[config.mk]
export PLATFORM = ihp-sg13g2
export DESIGN_NAME = fft_stage_sequencer_flat
export DESIGN_NICKNAME = d
export VERILOG_FILES = /design/src/rtl/fft_seq_pkg.sv /design/src/rtl/fft_stage_sequencer_if.sv /design/src/rtl/fft_pipe_delay.sv /design/src/rtl/fft_stage_sequencer.sv /design/src/flat_wrapper.sv
export SDC_FILE = /design/constraint.sdc
export NUM_CORES = 1
export LEC_CHECK = 0
export BUFFER_PORTS_ARGS = -buffer_cell sg13g2_buf_2
export CAP_MARGIN = 10
export CORE_UTILIZATION = 45
export CTS_CLUSTER_SIZE = 7
export DETAILED_ROUTE_END_ITERATION = 10
export GPL_ROUTABILITY_DRIVEN = 0
export SYNTH_ARGS = -nofsm -noshare
export SYNTH_HDL_FRONTEND = slang
export SYNTH_HIERARCHICAL = 1
export SYNTH_SLANG_ARGS = --single-unit
[constraint.sdc]
create_clock -name clk -period 1.9 [get_ports clk]
set_input_delay 0.38 -clock clk [delete_from_list [all_inputs] [get_ports clk]]
set_output_delay 0.38 -clock clk [all_outputs]
set_load 0.02 [all_outputs]
[src/rtl/fft_seq_pkg.sv]
// -----------------------------------------------------------------------------
// fft_seq_pkg
//   Shared types and helpers for the FFT stage sequencer.
//   - seq_state_e : sequencer state encoding
//   - clamp_log2n : folds a requested transform length into the supported range
//   - bitrev      : reverses the low L bits of an address (output reordering)
// -----------------------------------------------------------------------------
package fft_seq_pkg;

   // Working width of the helper functions; callers zero-extend/truncate.
   localparam int SEQ_W = 16;

   typedef enum logic [2:0] {
      ST_IDLE    = 3'd0,
      ST_COMPUTE = 3'd1,
      ST_GAP     = 3'd2,
      ST_FINISH  = 3'd3,
      ST_OUTPUT  = 3'd4
   } seq_state_e;

   // A zero-length request still runs one stage; oversize requests saturate.
   function automatic logic [3:0] clamp_log2n(input logic [3:0] v, input logic [3:0] max_l);
      if (v == 4'd0) begin
         return 4'd1;
      end else if (v > max_l) begin
         return max_l;
      end else begin
         return v;
      end
   endfunction

   // Reverse bits [l-1:0] of x; bits at and above l come back as zero.
   function automatic logic [SEQ_W-1:0] bitrev(input logic [SEQ_W-1:0] x, input logic [3:0] l);
      logic [SEQ_W-1:0] r;
      r = '0;
      for (int i = 0; i < SEQ_W; i++) begin
         if (i < int'(l)) begin
            r[int'(l) - 1 - i] = x[i];
         end
      end
      return r;
   endfunction

endpackage

[src/rtl/fft_stage_sequencer_if.sv]
// -----------------------------------------------------------------------------
// fft_stage_sequencer_if
//   Control/address bundle between the FFT sequencer and its surroundings.
//   master : controller side (drives start/log2n/abort/en_out[/inverse])
//   slave  : sequencer side (drives RAM/twiddle addresses, enables, status)
//   Optional macro FFT_SEQ_INVERSE_EN adds the 'inverse' request bit.
// -----------------------------------------------------------------------------
interface fft_stage_sequencer_if #(
   parameter int MAX_LOG2N = 10
);
   logic                 start;
   logic [3:0]           log2n;
   logic                 abort;
   logic                 en_out;
`ifdef FFT_SEQ_INVERSE_EN
   logic                 inverse;
`endif
   logic [MAX_LOG2N-1:0] rd_ptr;
   logic [MAX_LOG2N-1:0] rd_ptr_angle;
   logic                 en_rd;
   logic                 en_modify_tw;
   logic                 en_modify;
   logic [3:0]           stage;
   logic                 busy;
   logic                 finish_FFT;
   logic                 out_valid;
   logic                 done_o;

   modport master (
`ifdef FFT_SEQ_INVERSE_EN
      output inverse,
`endif
      output start, log2n, abort, en_out,
      input  rd_ptr, rd_ptr_angle, en_rd, en_modify_tw, en_modify,
      input  stage, busy, finish_FFT, out_valid, done_o
   );

   modport slave (
`ifdef FFT_SEQ_INVERSE_EN
      input  inverse,
`endif
      input  start, log2n, abort, en_out,
      output rd_ptr, rd_ptr_angle, en_rd, en_modify_tw, en_modify,
      output stage, busy, finish_FFT, out_valid, done_o
   );
endinterface

[src/rtl/fft_pipe_delay.sv]
// -----------------------------------------------------------------------------
// fft_pipe_delay
//   1-bit delay line of DEPTH cycles (DEPTH >= 1).
//   clk     : clock
//   rst_n   : asynchronous active-low reset, clears the line
//   flush_i : synchronous clear of every stage
//   d_i     : input bit
//   q_o     : d_i delayed by DEPTH cycles
// -----------------------------------------------------------------------------
module fft_pipe_delay #(
   parameter int DEPTH = 3
) (
   input  logic clk,
   input  logic rst_n,
   input  logic flush_i,
   input  logic d_i,
   output logic q_o
);
   logic [DEPTH-1:0] sh_q;

   always_ff @(posedge clk or negedge rst_n) begin
      if (!rst_n) begin
         sh_q <= '0;
      end else if (flush_i) begin
         sh_q <= '0;
      end else begin
         sh_q <= (sh_q << 1) | DEPTH'(d_i);
      end
   end

   assign q_o = sh_q[DEPTH-1];
endmodule

[src/rtl/fft_stage_sequencer.sv]
// -----------------------------------------------------------------------------
// fft_stage_sequencer
//   Runtime-length radix-2 DIT FFT sequencer. For N = 2^L (L latched on start)
//   it issues upper/lower butterfly reads per stage with twiddle indices,
//   delays the compute-read strobe by PIPE_LAT for RAM write-back, then
//   streams the result out in bit-reversed order paced by en_out.
//   Ports:
//     clk, rst_n : clock, asynchronous active-low reset
//     bus        : fft_stage_sequencer_if.slave
//                  in : start, log2n, abort, en_out [, inverse]
//                  out: rd_ptr, rd_ptr_angle, en_rd, en_modify_tw, en_modify,
//                       stage, busy, finish_FFT, out_valid, done_o
//   Optional macro FFT_SEQ_INVERSE_EN: adds 'inverse', negating twiddle angles.
// -----------------------------------------------------------------------------
module fft_stage_sequencer
   import fft_seq_pkg::*;
#(
   parameter int MAX_LOG2N = 10,
   parameter int PIPE_LAT  = 3
) (
   input  logic                  clk,
   input  logic                  rst_n,
   fft_stage_sequencer_if.slave  bus
);
   localparam int              AW       = MAX_LOG2N;
   localparam int              GW       = 8;
   localparam logic [3:0]      MAX_L    = 4'(MAX_LOG2N);
   localparam logic [AW:0]     ONE_W    = (AW+1)'(1);
   localparam logic [AW-1:0]   ONE_A    = AW'(1);
   localparam logic [GW-1:0]   GAP_LAST = GW'(PIPE_LAT);

   seq_state_e    state_q, state_d;
   logic [3:0]    l_q, l_d;
   logic [3:0]    stage_q, stage_d;
   logic [AW-1:0] j_q, j_d;
   logic          half_q, half_d;
   logic [GW-1:0] gap_q, gap_d;
   logic [AW-1:0] k_q, k_d;
   logic [AW-1:0] out_addr_q, out_addr_d;
   logic          out_valid_q, out_valid_d;
   logic          last_q, last_d;
   logic          done_q, done_d;
`ifdef FFT_SEQ_INVERSE_EN
   logic          inv_q, inv_d;
`endif

   logic [AW:0]      n_w, n_m1_w, half_m1_w, sbit_w, smask_w;
   logic [AW-1:0]    pos, upper, lower, ang_fwd, ang;
   logic [3:0]       ang_sh;
   logic [SEQ_W-1:0] br_w;
   logic             last_pair, last_k, last_stage, compute;
   logic             en_modify_tw;
   logic             unused_bits;

   // Butterfly addressing for the current pair j within stage s.
   assign n_w       = ONE_W << l_q;
   assign n_m1_w    = n_w - ONE_W;
   assign half_m1_w = (n_w >> 1) - ONE_W;
   assign sbit_w    = ONE_W << stage_q;
   assign smask_w   = sbit_w - ONE_W;
   assign pos       = j_q & smask_w[AW-1:0];
   assign upper     = ((j_q >> stage_q) << (stage_q + 4'd1)) | pos;
   assign lower     = upper | sbit_w[AW-1:0];

   // Twiddle index is scaled to the full-circle table, so it does not depend on N.
   assign ang_sh    = MAX_L - 4'd1 - stage_q;
   assign ang_fwd   = pos << ang_sh;
`ifdef FFT_SEQ_INVERSE_EN
   // Two's-complement negation gives (2^MAX - a) mod 2^MAX, leaving 0 at 0.
   assign ang       = inv_q ? ((~ang_fwd) + ONE_A) : ang_fwd;
`else
   assign ang       = ang_fwd;
`endif

   assign br_w       = bitrev(SEQ_W'(k_q), l_q);
   assign last_pair  = ({1'b0, j_q} == half_m1_w);
   assign last_k     = ({1'b0, k_q} == n_m1_w);
   assign last_stage = (stage_q == (l_q - 4'd1));
   assign compute    = (state_q == ST_COMPUTE);

   // Top bits of the wide helpers never reach an address output.
   assign unused_bits = ^{sbit_w[AW], smask_w[AW], br_w[SEQ_W-1:AW]};

   always_comb begin
      state_d     = state_q;
      l_d         = l_q;
      stage_d     = stage_q;
      j_d         = j_q;
      half_d      = half_q;
      gap_d       = gap_q;
      k_d         = k_q;
      out_addr_d  = out_addr_q;
      out_valid_d = 1'b0;
      last_d      = last_q;
      done_d      = 1'b0;
`ifdef FFT_SEQ_INVERSE_EN
      inv_d       = inv_q;
`endif
      case (state_q)
         ST_IDLE: begin
            if (bus.start) begin
               state_d = ST_COMPUTE;
               l_d     = clamp_log2n(bus.log2n, MAX_L);
               stage_d = 4'd0;
               j_d     = '0;
               half_d  = 1'b0;
               gap_d   = '0;
               k_d     = '0;
               last_d  = 1'b0;
`ifdef FFT_SEQ_INVERSE_EN
               inv_d   = bus.inverse;
`endif
            end
         end
         ST_COMPUTE: begin
            // Each pair takes two cycles: upper address, then lower.
            if (!half_q) begin
               half_d = 1'b1;
            end else begin
               half_d = 1'b0;
               if (last_pair) begin
                  j_d     = '0;
                  gap_d   = '0;
                  state_d = ST_GAP;
               end else begin
                  j_d = j_q + ONE_A;
               end
            end
         end
         ST_GAP: begin
            // PIPE_LAT+1 idle cycles let the last write-back land first.
            if (gap_q == GAP_LAST) begin
               gap_d = '0;
               if (last_stage) begin
                  state_d = ST_FINISH;
               end else begin
                  stage_d = stage_q + 4'd1;
                  state_d = ST_COMPUTE;
               end
            end else begin
               gap_d = gap_q + GW'(1);
            end
         end
         ST_FINISH: begin
            state_d = ST_OUTPUT;
            k_d     = '0;
            last_d  = 1'b0;
         end
         ST_OUTPUT: begin
            // last_q marks the cycle the final address is on the bus.
            if (last_q) begin
               state_d = ST_IDLE;
               done_d  = 1'b1;
               last_d  = 1'b0;
               k_d     = '0;
               stage_d = 4'd0;
            end else if (bus.en_out) begin
               out_valid_d = 1'b1;
               out_addr_d  = br_w[AW-1:0];
               if (last_k) begin
                  last_d = 1'b1;
               end else begin
                  k_d = k_q + ONE_A;
               end
            end
         end
         default: begin
            state_d = ST_IDLE;
         end
      endcase

      // Abort overrides everything, including a simultaneous start.
      if (bus.abort) begin
         state_d     = ST_IDLE;
         stage_d     = 4'd0;
         j_d         = '0;
         half_d      = 1'b0;
         gap_d       = '0;
         k_d         = '0;
         last_d      = 1'b0;
         out_valid_d = 1'b0;
         done_d      = 1'b0;
      end
   end

   always_ff @(posedge clk or negedge rst_n) begin
      if (!rst_n) begin
         state_q     <= ST_IDLE;
         l_q         <= 4'd0;
         stage_q     <= 4'd0;
         j_q         <= '0;
         half_q      <= 1'b0;
         gap_q       <= '0;
         k_q         <= '0;
         out_addr_q  <= '0;
         out_valid_q <= 1'b0;
         last_q      <= 1'b0;
         done_q      <= 1'b0;
      end else begin
         state_q     <= state_d;
         l_q         <= l_d;
         stage_q     <= stage_d;
         j_q         <= j_d;
         half_q      <= half_d;
         gap_q       <= gap_d;
         k_q         <= k_d;
         out_addr_q  <= out_addr_d;
         out_valid_q <= out_valid_d;
         last_q      <= last_d;
         done_q      <= done_d;
      end
   end

`ifdef FFT_SEQ_INVERSE_EN
   always_ff @(posedge clk or negedge rst_n) begin
      if (!rst_n) begin
         inv_q <= 1'b0;
      end else begin
         inv_q <= inv_d;
      end
   end
`endif

   assign en_modify_tw = compute;

   fft_pipe_delay #(
      .DEPTH (PIPE_LAT)
   ) u_wb_delay (
      .clk     (clk),
      .rst_n   (rst_n),
      .flush_i (bus.abort),
      .d_i     (en_modify_tw),
      .q_o     (bus.en_modify)
   );

   assign bus.rd_ptr       = compute ? (half_q ? lower : upper)
                                     : (out_valid_q ? out_addr_q : '0);
   assign bus.rd_ptr_angle = compute ? ang : '0;
   assign bus.en_rd        = compute | out_valid_q;
   assign bus.en_modify_tw = en_modify_tw;
   assign bus.stage        = stage_q;
   assign bus.busy         = (state_q != ST_IDLE);
   assign bus.finish_FFT   = (state_q == ST_FINISH);
   assign bus.out_valid    = out_valid_q;
   assign bus.done_o       = done_q;
endmodule

[src/flat_wrapper.sv]
// flat-port wrapper written by rule: the top's interface ports become plain ports
module fft_stage_sequencer_flat import fft_seq_pkg::*;
#(
   parameter int MAX_LOG2N = 10,
   parameter int PIPE_LAT  = 3
)
  (clk, rst_n, bus_start, bus_log2n, bus_abort, bus_en_out, bus_rd_ptr, bus_rd_ptr_angle, bus_en_rd, bus_en_modify_tw, bus_en_modify, bus_stage, bus_busy, bus_finish_FFT, bus_out_valid, bus_done_o);
  fft_stage_sequencer_if #(.MAX_LOG2N(MAX_LOG2N)) bus_i ();
  input  logic clk;
  input  logic rst_n;
  input wire logic [$bits(bus_i.start)-1:0] bus_start;
  input wire logic [$bits(bus_i.log2n)-1:0] bus_log2n;
  input wire logic [$bits(bus_i.abort)-1:0] bus_abort;
  input wire logic [$bits(bus_i.en_out)-1:0] bus_en_out;
  output wire logic [$bits(bus_i.rd_ptr)-1:0] bus_rd_ptr;
  output wire logic [$bits(bus_i.rd_ptr_angle)-1:0] bus_rd_ptr_angle;
  output wire logic [$bits(bus_i.en_rd)-1:0] bus_en_rd;
  output wire logic [$bits(bus_i.en_modify_tw)-1:0] bus_en_modify_tw;
  output wire logic [$bits(bus_i.en_modify)-1:0] bus_en_modify;
  output wire logic [$bits(bus_i.stage)-1:0] bus_stage;
  output wire logic [$bits(bus_i.busy)-1:0] bus_busy;
  output wire logic [$bits(bus_i.finish_FFT)-1:0] bus_finish_FFT;
  output wire logic [$bits(bus_i.out_valid)-1:0] bus_out_valid;
  output wire logic [$bits(bus_i.done_o)-1:0] bus_done_o;
  assign bus_i.start = bus_start;
  assign bus_i.log2n = bus_log2n;
  assign bus_i.abort = bus_abort;
  assign bus_i.en_out = bus_en_out;
  assign bus_rd_ptr = bus_i.rd_ptr;
  assign bus_rd_ptr_angle = bus_i.rd_ptr_angle;
  assign bus_en_rd = bus_i.en_rd;
  assign bus_en_modify_tw = bus_i.en_modify_tw;
  assign bus_en_modify = bus_i.en_modify;
  assign bus_stage = bus_i.stage;
  assign bus_busy = bus_i.busy;
  assign bus_finish_FFT = bus_i.finish_FFT;
  assign bus_out_valid = bus_i.out_valid;
  assign bus_done_o = bus_i.done_o;
  fft_stage_sequencer #(.MAX_LOG2N(MAX_LOG2N), .PIPE_LAT(PIPE_LAT)) u_core (.clk(clk), .rst_n(rst_n), .bus(bus_i));
endmodule
==> impl.org, run 1 <==
** Outcome
- Outcome :: finished, final reports clean

** Layout
- The repair_antennas step left the layout with diodes totalling 0.
- Fraction of final layout cells sized beyond drive strength 1 :: 11.8%
- The finished layout holds approximately 890 standard cells, fillers aside.
- Area taken by multi-input logic gates :: 0.00603 sq mm
- Fill cell count :: approximately 1300
- The area growth from synthesis to layout is 8.33%.
- After the last flow step, the layout net total stands at around 900.
- Area of all sequential standard cells :: approximately 0.0028 sq mm

** Clock network
- Counting along the longest clock path gives a buffer depth of 2.
- TritonCTS created 9 clock buffers.
- Worst-skew pair later-pin latency :: between 0.15 and 0.2 ns
- The tree built by TritonCTS fans out to 56 sinks.
- Buffers inserted to repair hold after CTS numbered 0.
- Clock-pin transition on the worst setup and hold timing paths :: ~0.03 ns
- Clock root buffer :: buf_8
- The H-tree was split into 3 levels.
- TritonCTS built the clock tree.

** STA
- Setup violations remaining at the end of the flow were counted as 0.
- Setup repair after global routing could not meet its margin everywhere.
- WHS :: roughly 0.26 ns
- Number of max-slew violations in the final report :: 0
- The max-fanout violation count is 0.
- Fin. Hold Viols :: 0
- Timing-limited maximum frequency :: approximately 0.53 GHz
- Of the available clock period, the critical path in the final layout requires a little under 100%.
- The routed design could run at a clock period as short as 1.88 ns.
- Measured against its own limit, the worst slew margin works out to 82.2%.
- For the final database, setup skew stands at about 0.0044 ns.
- For the pin with the worst max-slew slack, the measured transition is 0.448 ns.

** Floorplan
- For this design the top-level I/O count stands at 40.
- The initial utilization of the core area, before any placement, comes to 46.4%.
- Area of the placeable core :: around 0.021 sq mm
- From left edge to right edge, the die measures 183 microns.
- Die height :: about 180 microns
- The floorplan step defined a die boundary enclosing around 0.033 sq mm.
- TAP cells :: 0
- Row generation in the floorplan step produced 38 rows.

** Routing
- Metal4 routed WL :: 1700 microns
- Residual DRC count :: 0
- Summed over all layers, the routed wires come to between 20000 and 25000 microns.
- Via count normalized by instance count :: 6.86
- Detailed-routing wirelength on Metal2 :: roughly 12000 microns
- Number of violations reported at the end of detailed-routing iteration 0 :: 462
- DR vias :: 6072
- The first detailed-routing pass ran for 5 iterations.
- ANT nets after route :: 0
- Post-detailed-route wirelength per cell :: approximately 27 microns
- The routed design uses 10200 microns of Metal3 wire.

** Global route
- First-pass GRT wire length :: ~38000 microns
- After global routing, the most crowded layer is Metal2.
- Global routing consumed, over all layers together, 9.54% of the routing resources.
- Number of antenna violations at the first check in global routing :: 0
- GRT Metal3 Usage :: between 10% and 20%
- Entering global routing, the biggest net connects 9 pins.
- Summed over all layers, the global routing overflow is 0.
- Metal4 Resource Use GR :: less than 1%
- The number of global-route vias before repair came to between 5000 and 6000.
- GRT Metal2 Usage :: between 20% and 30%

** Placed design
- In this run the tool buffered the top-level ports with 38 buffer cells.
- Number of instances in the placed design :: 869
- Detailed Place HPWL :: about 19000 microns

** Worst setup path
- By startpoint and endpoint, the worst setup path is classified as flop to output pin.
- The most numerous cell type found on the critical path is a22oi_1.
- Along the worst path, the maximum fanout reaches 7.
- Required @ worst endpoint :: around 1.5 ns
- Critical path's largest stage delay :: between 0.2 and 0.25 ns
- The slowest stage of the critical path is the dfrbpq_2 cell.
- Setup crit end kind :: output pin
- Worst path arrival time :: 1.50 ns
- The critical path goes through buf_8 > mux2_1 > a22oi_1 > o21ai_1 > a22oi_1 > o21ai_1 > nand2_1 > a22oi_1 > buf_2.
- Critical Path Start Type :: flop

** Yosys
- Library cell with the highest instance count after synthesis :: nand2_1
- Dominant synthesized flop cell :: dfrbpq_1
- Area contributors post-synth :: dfrbpq_1 28%, o21ai_1 9.0%, nand2_1 7.3%
- For this run, the number of Yosys warnings is 5.
- The largest total area in the synthesized netlist belongs to dfrbpq_1.
- Counting every net in the synthesized netlist gives around 800.
- Total of flip-flops plus latches after synthesis :: between 50 and 60
- Sequential elements use about 28% of the synthesized area.
- Number of distinct standard cells referenced by the synthesized netlist :: 39
- Gate Count Post-Synth :: 781
- A synthesized cell averages approximately 13 sq um.
- The synthesized design devotes to its leading area cell type 27.9% of total area.
- The commonest cells after synthesis are 99 x nand2_1, 97 x o21ai_1, 57 x nor2_1.
- The synthesized netlist occupies a cell area of about 0.0098 sq mm.

** Power
- Static Leak :: 0.693 uW
- Summed over all nets, the switching power comes to around 1500 uW.
- VDD sags by at most roughly 5600 uV.
- The share of total power dissipated in combinational logic is between 40% and 50%.
- Reg power frac :: a little over two fifths
- Clock network fraction of design power :: ~15%
- Cell internal power was estimated by the tool at 2810 uW.
- Power density over the cells :: slightly above 400 mW/mm^2
- Proportion of total power due to net switching :: 35.4%

** Run
- Across the run, the number of max-cap violations was 0.

** Hold path
- Min-Delay Path Class :: flop to flop
==> worst paths after layout <==
kind	cells after the start	from	end	slack (ns)
setup / recovery	9	u_core/bus.stage[0]	bus_rd_ptr[4]	0.02
hold / removal	1	u_core/u_wb_delay/sh_q[1]	u_core/u_wb_delay/sh_q[2]	0.26
hold reg to reg	1	u_core/u_wb_delay/sh_q[1]	u_core/u_wb_delay/sh_q[2]	0.26
max in group asynchronous	3	rst_n	u_core/l_q[0]	0.97
setup reg to reg	9	u_core/l_q[1]	u_core/k_q[6]	0.18
min in group asynchronous	1	rst_n	u_core/gap_q[2]	0.45
==> sequential cells by signal (all words and copies together), names as in the netlist <==
name / cells
u_core/j_q: 10
u_core/bus.stage: 4
u_core/u_wb_delay/sh_q: 3
u_core/bus.out_valid: 1
u_core/bus.done_o: 1
u_core/gap_q: 8
u_core/half_q: 1
u_core/last_q: 1
u_core/out_addr_q: 10
u_core/k_q: 10
u_core/l_q: 4
u_core/state_q: 3
==> power groups by stage <==
| stage | Clock, uW | Combinational [uW] | Sequential, uW |
|---|---|---|---|
| floorplan | 0 | 1420 | 1840 |
| global placement | 0 | 1740 | 1870 |
| detailed placement | 0 | 1770 | 1870 |
| CTS | 669 | 1790 | 1860 |
| global route | 710 | 2010 | 1870 |
| finish | 651 | 1850 | 1860 |
==> cell families (layout without fill, tap and decap cells) <==
kind of cell,Yosys count,after routing,synth area share (%)
AOI/OAI and AO/OA,216,216,22.2
xor gates and xnor gates,17,17,2.51
buffers and inverters,121,225,11.0
DFF,56,56,27.9
muxes,25,25,5.23
other,1,1,0.0739
and+or+nand+nor,345,345,31.1
==> worst max-delay path, delay by kind of cell (launching register included) <==
kind / cells / cell delay [ns]
compound gates: 5 / 0.61
buf+inv: 2 / 0.23
flops: 1 / 0.22
mux: 1 / 0.16
simple gates: 1 / 0.09
==> cells in the final DEF (no fill, tap or decap), types with 15 or more instances in the layout <==
master    netlist  routed
o21ai_1        97      97
mux2_1         22      22
a22oi_1        39      39
dfrbpq_1       56      51
and2_1         24      24
buf_2          19      54
nor2_1         57      55
nor2b_1        17      15
nand2b_1       16      16
inv_1          42      41
nor3_1         25      23
nand3_1        41      41
a21oi_1        49      48
nand2_1        99      99
a221oi_1       17      17
buf_1          44     117
==> layout make-up <==
type	count	area share, %
Multi-Input combinational cell	603	56.7
Sequential cell	56	25.9
Tie cell	1	0.0682
Inverter	42	2.17
Clock buffer	9	2.00
Timing Repair Buffer	174	13.3
==> per-stage QoR <==
step           setup TNS (ns)  area, sq um  utilization [%]  setup WS (ns)  power (uW)
2_1_floorplan               0         9820                -          0.199        3260
3_3_place_gp                0        10300             48.6          0.157        3610
3_5_place_dp                0        10300             48.6          0.116        3650
4_1_cts                     0        10500             49.7        0.00902        4320
5_1_grt                -0.349        10600             50.3        -0.0773        4590
6_report                    0        10600             50.3         0.0183        4360
==> layer usage <==
| layer | share of wire, % | up-vias |
|---|---|---|
| Metal1 | - | 2976 |
| Metal2 | 50 | 2803 |
| Metal3 | 43 | 291 |
| Metal4 | 7.1 | 2 |
| Metal5 | 0.0042 | - |
==> repair_timing <==
| item | 4_1_cts | 5_1_grt |
|---|---|---|
| endpoints found under the hold margin | 0 | 0 |
| resized for setup | 4 | 22 |
| pin swaps | 2 | 10 |
| endpoints found under the setup margin | 9 | 22 |
| setup buffers | 2 | 6 |
(Power assumes the default switching activity.)
==> run 2: changes to the inputs <==
Settings changed: CORE_UTILIZATION 45 to 35.
Clock period 1.9 ns to 1.95 ns, I/O delays scaled along.
==> run 2 against run 1 <==
Combinational power down 7%. Cell area down 1.2%. Global-route usage down 2.2 points. Clock power down 3%. Clock-buffer cell count unchanged. Setup slack better by 0.022 ns. Via count down 3.2%. Largest power group unchanged. Critical path type unchanged. Register-to-register slack about the same.
==> impl.org, run 2 (synthesized netlist as in run 1, its figures left out) <==
** Floorplan
- TAP cells :: 0
- DIE AREA :: approximately 0.041 sq mm
- Number of top-level pins :: 40
- The initial utilization of the core area, before any placement, comes to a little over a third.
- Width of the die :: between 200 and 250 microns
- The die is ~200 microns tall.
- Number of standard-cell rows in the floorplan :: 43
- In this run the standard cell core region covers around 0.027 sq mm.

** Routing
- Post-detailed-route wirelength per cell :: roughly 26 microns
- The detailed router finished its first iteration with roughly 460 violations.
- For this run, design rule violations remaining after detail routing come to 0.
- In this run the remaining antenna-violating nets after routing total 0.
- Number of detailed-routing iterations run before antenna repair :: 4
- After detailed routing, the total wire length is about 23000 microns.
- Dividing the detail-routed via count by the number of cells gives between 6 and 7.
- DR vias :: 5880

** Layout
- Final Net Count :: slightly below 900
- Most used cells in the layout excluding fill and tap cells :: 108 x buf_1, 98 x nand2_1, 97 x o21ai_1
- In the final layout, the share of cells above drive strength 1 is 11.1%.
- The repair_antennas step left the layout with diodes totalling 0.
- Most common cell after layout, fill and taps aside :: buf_1
- Area added between synthesis and finish :: 7.06%
- Registers with the most flip-flops :: u_core/j_q (10), u_core/k_q (10), u_core/out_addr_q (10)
- Core utilization of the finished layout :: around two fifths
- With fillers left out, the area of the finished cells amounts to between 0.01 and 0.015 sq mm.

** Power
- Power density over the cells :: around 400 mW/mm^2
- VDD IR max :: 18800 uV
- Static Leak :: roughly 1.1 uW

** Worst setup path
- For flop-to-flop paths, the worst setup slack is between 0.15 and 0.2 ns.
- Critical Path Slowest Stage Cell :: dfrbpq_2
- Critical path's largest stage delay :: 0.24 ns
- STA classifies the critical path endpoint as an output pin.
- Critical Path Start Type :: flop
- In this run the worst setup path begins at u_core/bus.stage[0].
- Startpoint-to-endpoint class of the critical path :: flop to output pin
- The startpoint identified for the worst register-to-register timing path is u_core/l_q[2].
- Largest fanout on the critical path :: 8
- Worst path arrival time :: 1.52 ns
- Traced cell by cell, the critical path runs through buf_8 > mux2_1 > mux2_1 > mux2_1 > a22oi_1 > o21ai_1 > a22oi_1 > a22oi_1 > buf_2.
- Data on the critical path is required at its endpoint by 1.56 ns.

** Clock network
- Number of H-tree branching levels :: 3
- In this run the clock root is driven by a buf_8.
- The clock net in this run drives a total of between 50 and 60 sinks.
- Clock tree from TritonCTS :: done
- Inserted Clock Buffers :: 9
- Counting along the longest clock path gives a buffer depth of 2.
- Clock-pin slew was measured on the worst setup and hold paths at around 0.030 ns.
- At the later pin of the worst-skew pair, clock insertion delay measures 0.18 ns.
- Hold bufs inserted after CTS :: 0

** STA
- Transition at the pin with the smallest max-transition slack :: 0.463 ns
- RSZ-0062 raised after global routing :: yes
- Post-layout minimum cycle time :: between 1.5 and 2 ns
- After routing, the total negative slack on setup checks comes to 0 ns.
- Clock Skews :: 0.0108 ns
- Fin. Hold Viols :: 0
- Timing-limited maximum frequency :: between 0.5 and 0.6 GHz
- Setup violations remaining at the end of the flow were counted as 0.
- Worst max-slew margin expressed relative to the limit :: 81.5%
- Final cycle utilization of the critical path :: between 90 and 100%
- The max-fanout violation count was 0.
- The number of pins with negative max-slew slack in the final report was 0.

** Global route
- Largest net degree at the start of global routing :: 9
- The first global-routing pass estimated 36400 microns of wire.
- Overflow after GRT :: 0
- The number of global-route vias before repair is around 5700.
- The number of antenna violations at the first check in global routing came to 0.
- Global routing consumed, over all layers together, between 7 and 8% of the routing resources.

** Placed design
- Placement Cell Area :: between 0.01 and 0.015 sq mm
- Buffers placed on the I/O ports in this run total 38.
- After legalization and detailed placement, the total HPWL measured between 15000 and 20000 microns.

** Hold path
- The path class of the tightest hold or removal check is flop to flop.
- Worst min-delay path startpoint :: u_core/u_wb_delay/sh_q[1]

** Outcome
- The run finished with clean final reports.

** Run
- The tool flagged a number of max-cap violations equal to 0.
## run 2: cell types whose count changed in the layout (fill, tap and decap cells not counted), moves of 2 or more
cell	previous run	this run
nor2b_2	5	3
nor2b_1	15	17
buf_1	117	108
nor3_1	23	25
nor3_2	6	4
buf_2	54	51
## run 2: routing by layer
metal,track usage (%),vias to the layer above,wire [microns]
Metal5,0,-,13
Metal1,-,2939,-
Metal2,18.2,2705,11200
Metal3,11.8,232,10300
Metal4,0.0755,4,1360
## run 2: layout make-up
cell class              count  area (sq um)
fillers                  1813         16600
multi-input cells         603          6000
flip-flops and latches     56          2750
repair buffers            162          1310
inverters                  42           229
clock buffers               9           212
tie cells                   1          7.26
## run 2: path summary, 6_finish.rpt
check                                       endpoint  cells after the start
setup / recovery                       bus_rd_ptr[8]                      9
min in group asynchronous            u_core/gap_q[6]                      1
hold reg to reg            u_core/u_wb_delay/sh_q[2]                      1
max in group asynchronous              u_core/j_q[8]                      3
hold / removal             u_core/u_wb_delay/sh_q[2]                      1
setup reg to reg                       u_core/k_q[0]                     10
## run 2: stage by stage
step / hold slack [ns] / power [uW] / std cells / setup WS, ns
after global placement: 0.249 / 3510 / 859 / 0.173
after floorplan: 0.243 / 3180 / 781 / 0.239
after detailed placement: 0.249 / 3520 / 859 / 0.169
final: 0.260 / 4180 / 873 / 0.0403
after CTS: 0.255 / 4160 / 869 / 0.0191
after global routing: 0.269 / 4410 / 873 / -0.0643
## run 2: worst max-delay path, delay by kind of cell (launching register included)
| family | cells | cell delay (ns) |
|---|---|---|
| mux | 3 | 0.45 |
| compound gates | 4 | 0.42 |
| flops | 1 | 0.24 |
| buf+inv | 2 | 0.24 |
## run 2: report_power, final
group          switching (uW)  internal, uW
logic                    1090           632
clock network             292           341
registers                89.3          1730
total                    1470          2700
## run 2: timing repair
action	CTS	global route
setup buffers	1	4
gates resized for setup	2	14
pin swaps	2	10
endpoints found under the setup margin	6	14
endpoints found under the hold margin	0	0
cloned	0	0
==> run 3: changes to the inputs <==
Settings changed: ABC_AREA set to 1.
==> run 3 against run 2 <==
First-iteration DRC count rose by 9.6%. Utilization up 0.78 points. Via count fell by 1.4%. Sequential share of layout area up 0.87 points. Setup slack better by 0.037 ns. Critical endpoint is now bus_rd_ptr[3]. Largest cell class unchanged. Largest power group is now combinational logic. Highest routed layer unchanged.
==> impl.org, run 3 <==
** Yosys
- XOR/XNOR Fraction of Synth Area :: approximately 3.1%
- Portion of synthesized cell area occupied by the leading cell type :: ~30%
- Synthesis produced a netlist whose cell count is between 800 and 900.
- In this run, distinct cell masters in the synthesized netlist total 31.
- Portion of the post-synthesis area used by sequential elements :: just under 30%
- Summed over all instances, the cell type with the most area after synthesis is dfrbpq_1.
- Library cell with the highest instance count after synthesis :: nand2_1
- Ranking of synthesized cells by instance count :: 213 x nand2_1, 108 x nor2_1, 91 x inv_1
- After synthesis the netlist holds a flip-flop and latch count of 56.
- Dominant synthesized flop cell :: dfrbpq_1
- The synthesized netlist devotes roughly an eighth of its cell area to compound gates.
- A synthesized cell averages 11.1 sq um.
- The number of nets handed over by synthesis was about 840.
- By area, the combinational part of the netlist is dominated by simple AND/OR/NAND/NOR gates.
- Sorting the synthesized cells by area gives the leading types as dfrbpq_1 30%, nand2_1 17%, nor2_1 8.5%.
- The mapped netlist covers around 0.0093 sq mm.
- Number of synthesis warnings :: 5
- Simple logic cell fraction of the synthesized area :: 43.1%
- In the synthesized netlist, mux cells make up less than 1% of the area.

** Power
- VDD IR max :: just under 10000 uV
- Post-route total power :: between 4000 and 5000 uW
- For this design the static power due to leakage is roughly 1.0 uW.
- For this design the ratio of total power to cell area is between 400 and 500 mW/mm^2.

** Layout
- Most used cells in the layout excluding fill and tap cells :: 196 x nand2_1, 103 x nor2_1, 87 x inv_1
- Area added between synthesis and finish :: 9.98%
- At the end of the flow, the number of nets in the layout was approximately 930.
- Most common cell after layout, fill and taps aside :: nand2_1
- Antenna diode instance count :: 0
- Fin area :: 0.0102 sq mm
- Fraction of final layout cells sized beyond drive strength 1 :: between 10% and 20%
- For this run, the share of the core covered by cells in the final layout is ~40%.
- The largest registers in the layout are u_core/j_q (10), u_core/k_q (10), u_core/out_addr_q (10).
- Fill cell count :: between 1500 and 2000

** STA
- At the pin with the least slew margin, the transition time is around 0.36 ns.
- On the final layout, the worst clock skew is between 0.005 and 0.006 ns.
- The number of pins with negative max-slew slack in the final report came to 0.
- In the finished design, the share of the clock period the worst path needs comes to just under 100%.
- Slack of the critical path :: about 0.077 ns
- Worst max-slew margin expressed relative to the limit :: a little under nine tenths
- Adding up every negative setup slack in the final design gives 0 ns.
- The routed design could run at a clock period as short as between 1.5 and 2 ns.
- Based on the critical path, the design can be clocked at up to about 0.53 GHz.
- Total setup violations reported at the end of the flow :: 0
- The max-fanout violation count came to 0.
- The count of endpoints failing hold in the final timing report came to 0.
- RSZ-0062 raised after global routing :: yes

** Routing
- Number of detailed-routing iterations run before antenna repair :: 4
- Detailed-routing wirelength on Metal2 :: 10300 microns
- In this run, the number of DRC markers left after iteration 0 of detailed routing was 500.
- The count of nets left with antenna violations once routing finished came out at 0.
- In the detailed route, the total length drawn on Metal3 is 10400 microns.
- Using the TritonRoute via totals, the vias-per-cell ratio works out to 6.32.
- DR vias :: 5798
- Dividing the detail-routed wire length by the instance count gives ~24 microns.
- The routed design uses around 1500 microns of Metal4 wire.
- Final wirelength :: between 20000 and 25000 microns
- In the routed design, unresolved DRC markers number 0.

** Clock network
- At the later pin of the worst-skew pair, clock insertion delay measures approximately 0.18 ns.
- The number of clock buffers added by TritonCTS is 9.
- The clock drives 56 sinks.
- The root buffer cell chosen for the clock tree is buf_8.
- Clock tree from TritonCTS :: done
- The H-tree generated during clock tree synthesis spans 3 levels.
- Clock tree buffer depth :: 2
- Hold bufs inserted after CTS :: 0
- Clock-pin transition on the worst setup and hold timing paths :: about 0.030 ns

** Global route
- The number of global-route vias before repair came to roughly 5600.
- Global-route total usage across every layer :: under 10%
- Entering global routing, the biggest net connects 9 pins.
- The first global-routing pass estimated 34500 microns of wire.
- Number of antenna violations at the first check in global routing :: 0
- Summed over all layers, the global routing overflow is 0.

** Floorplan
- Across the placement rows, the number of tap cells is 0.
- The core region is 0.0258 sq mm.
- DIE AREA :: 0.0390 sq mm
- Number of standard-cell rows in the floorplan :: 42
- Initial Util :: ~36%
- Die height :: 198 microns
- 40 I/O pins were placed.
- Width of the die :: between 150 and 200 microns

** Placed design
- Prior to clock tree synthesis, the placed netlist has a worst setup slack of between 0.15 and 0.2 ns.
- The count of buffers added on input and output ports is 38.
- Detailed Place HPWL :: 17400 microns
- Placement Cell Area :: 0.00964 sq mm

** Hold path
- In this run the worst hold path is classified as flop to flop.

** Worst setup path
- Required @ worst endpoint :: roughly 1.6 ns
- On the critical path the largest part of the delay comes from simple AND/OR/NAND/NOR gates.
- Cell type with the highest occurrence count on the critical path :: nand2_1
- The signal on the critical path passes through buf_2 > nand2_2 > nor2_1 > nor2_1 > nand2_1 > nand2_2 > nand4_1 > nand2_1 > nand2_2 > nand3_1 > nand2_1 > nand2_1 > nand2_1 > buf_2.
- Setup crit end kind :: output pin
- Critical Path Slowest Stage Cell :: dfrbpq_2
- Startpoint-to-endpoint class of the critical path :: flop to output pin
- At the worst endpoint, the arrival time is roughly 1.5 ns.
- Largest fanout on the critical path :: 7
- Together, buffers and inverters on the worst path number 2.
- For this run, the slowest stage of the critical path takes about 0.23 ns.
- STA classifies the critical path startpoint as a flop.

** Outcome
- Outcome :: finished, final reports clean

** Run
- Max-cap violations in this run came to 0.
## run 3: changes by cell type in the layout (fill, tap and decap cells not counted), moves of 10 or more
cell / delta
mux2_1: -20
nand2_2: +22
nand3_1: +29
buf_1: -39
nor2_1: +48
o21ai_1: -72
a22oi_1: -10
inv_1: +45
and2_1: -20
nor2b_1: -11
inv_2: +11
nand2_1: +98
## run 3: worst paths after layout
path                                            from                   endpoint  slack (ns)  cells past startpoint
min                        u_core/u_wb_delay/sh_q[0]  u_core/u_wb_delay/sh_q[1]        0.25                      2
max in group asynchronous                      rst_n              u_core/j_q[0]        0.99                      3
min in group asynchronous                      rst_n              u_core/k_q[5]        0.50                      1
min reg2reg                u_core/u_wb_delay/sh_q[0]  u_core/u_wb_delay/sh_q[1]        0.25                      2
max                              u_core/bus.stage[0]              bus_rd_ptr[3]        0.08                     14
max reg2reg                            u_core/l_q[3]              u_core/j_q[0]        0.22                     12
## run 3: tightest hold or removal path, stage by stage, from the launching register on
cell	delay, ns
dfrbpq_1	0.17
inv_2	0.03
nor2_2	0.02
## run 3: cell families after synthesis
kind of cell / after synthesis
simple gates: 493
buf+inv: 146
compound gates: 112
flops: 56
xor+xnor: 20
mux: 2
other cells: 1
## run 3: routing by layer
metal | up-vias | track usage, % | part of all wire (%)
Metal1 | 2923 | - | -
Metal2 | 2593 | 17.4 | 46
Metal3 | 275 | 12.4 | 47
Metal4 | 7 | 0.442 | 6.7
Metal5 | - | 0.0179 | 0.23
## run 3: area by class of cell
class | instances | area (sq um) | area share [%]
Timing Repair Buffer | 122 | 1050 | 10.3
Clock buffer | 9 | 212 | 2.09
Multi-Input combinational cell | 627 | 5550 | 54.6
Tie cell | 1 | 7.26 | 0.0713
Inverter | 102 | 597 | 5.87
Sequential cell | 56 | 2750 | 27.1
## run 3: metrics by stage
| stage | std cells | hold slack, ns |
|---|---|---|
| 3_5_place_dp | 894 | 0.245 |
| 4_1_cts | 904 | 0.255 |
| 2_1_floorplan | 830 | 0.240 |
| 5_1_grt | 917 | 0.263 |
| 6_report | 917 | 0.254 |
| 3_3_place_gp | 894 | 0.243 |
## run 3: power by group
group	internal, uW	switching (uW)	total [uW]
clock network	340	286	628
logic	760	1510	2270
registers	1840	131	1970
total	2940	1920	4860
## run 3: what timing repair did
item	CTS	global route
setup buffers	1	13
pin swaps	2	12
endpoints found under the setup margin	6	13
cloned	0	0
resized for setup	7	47
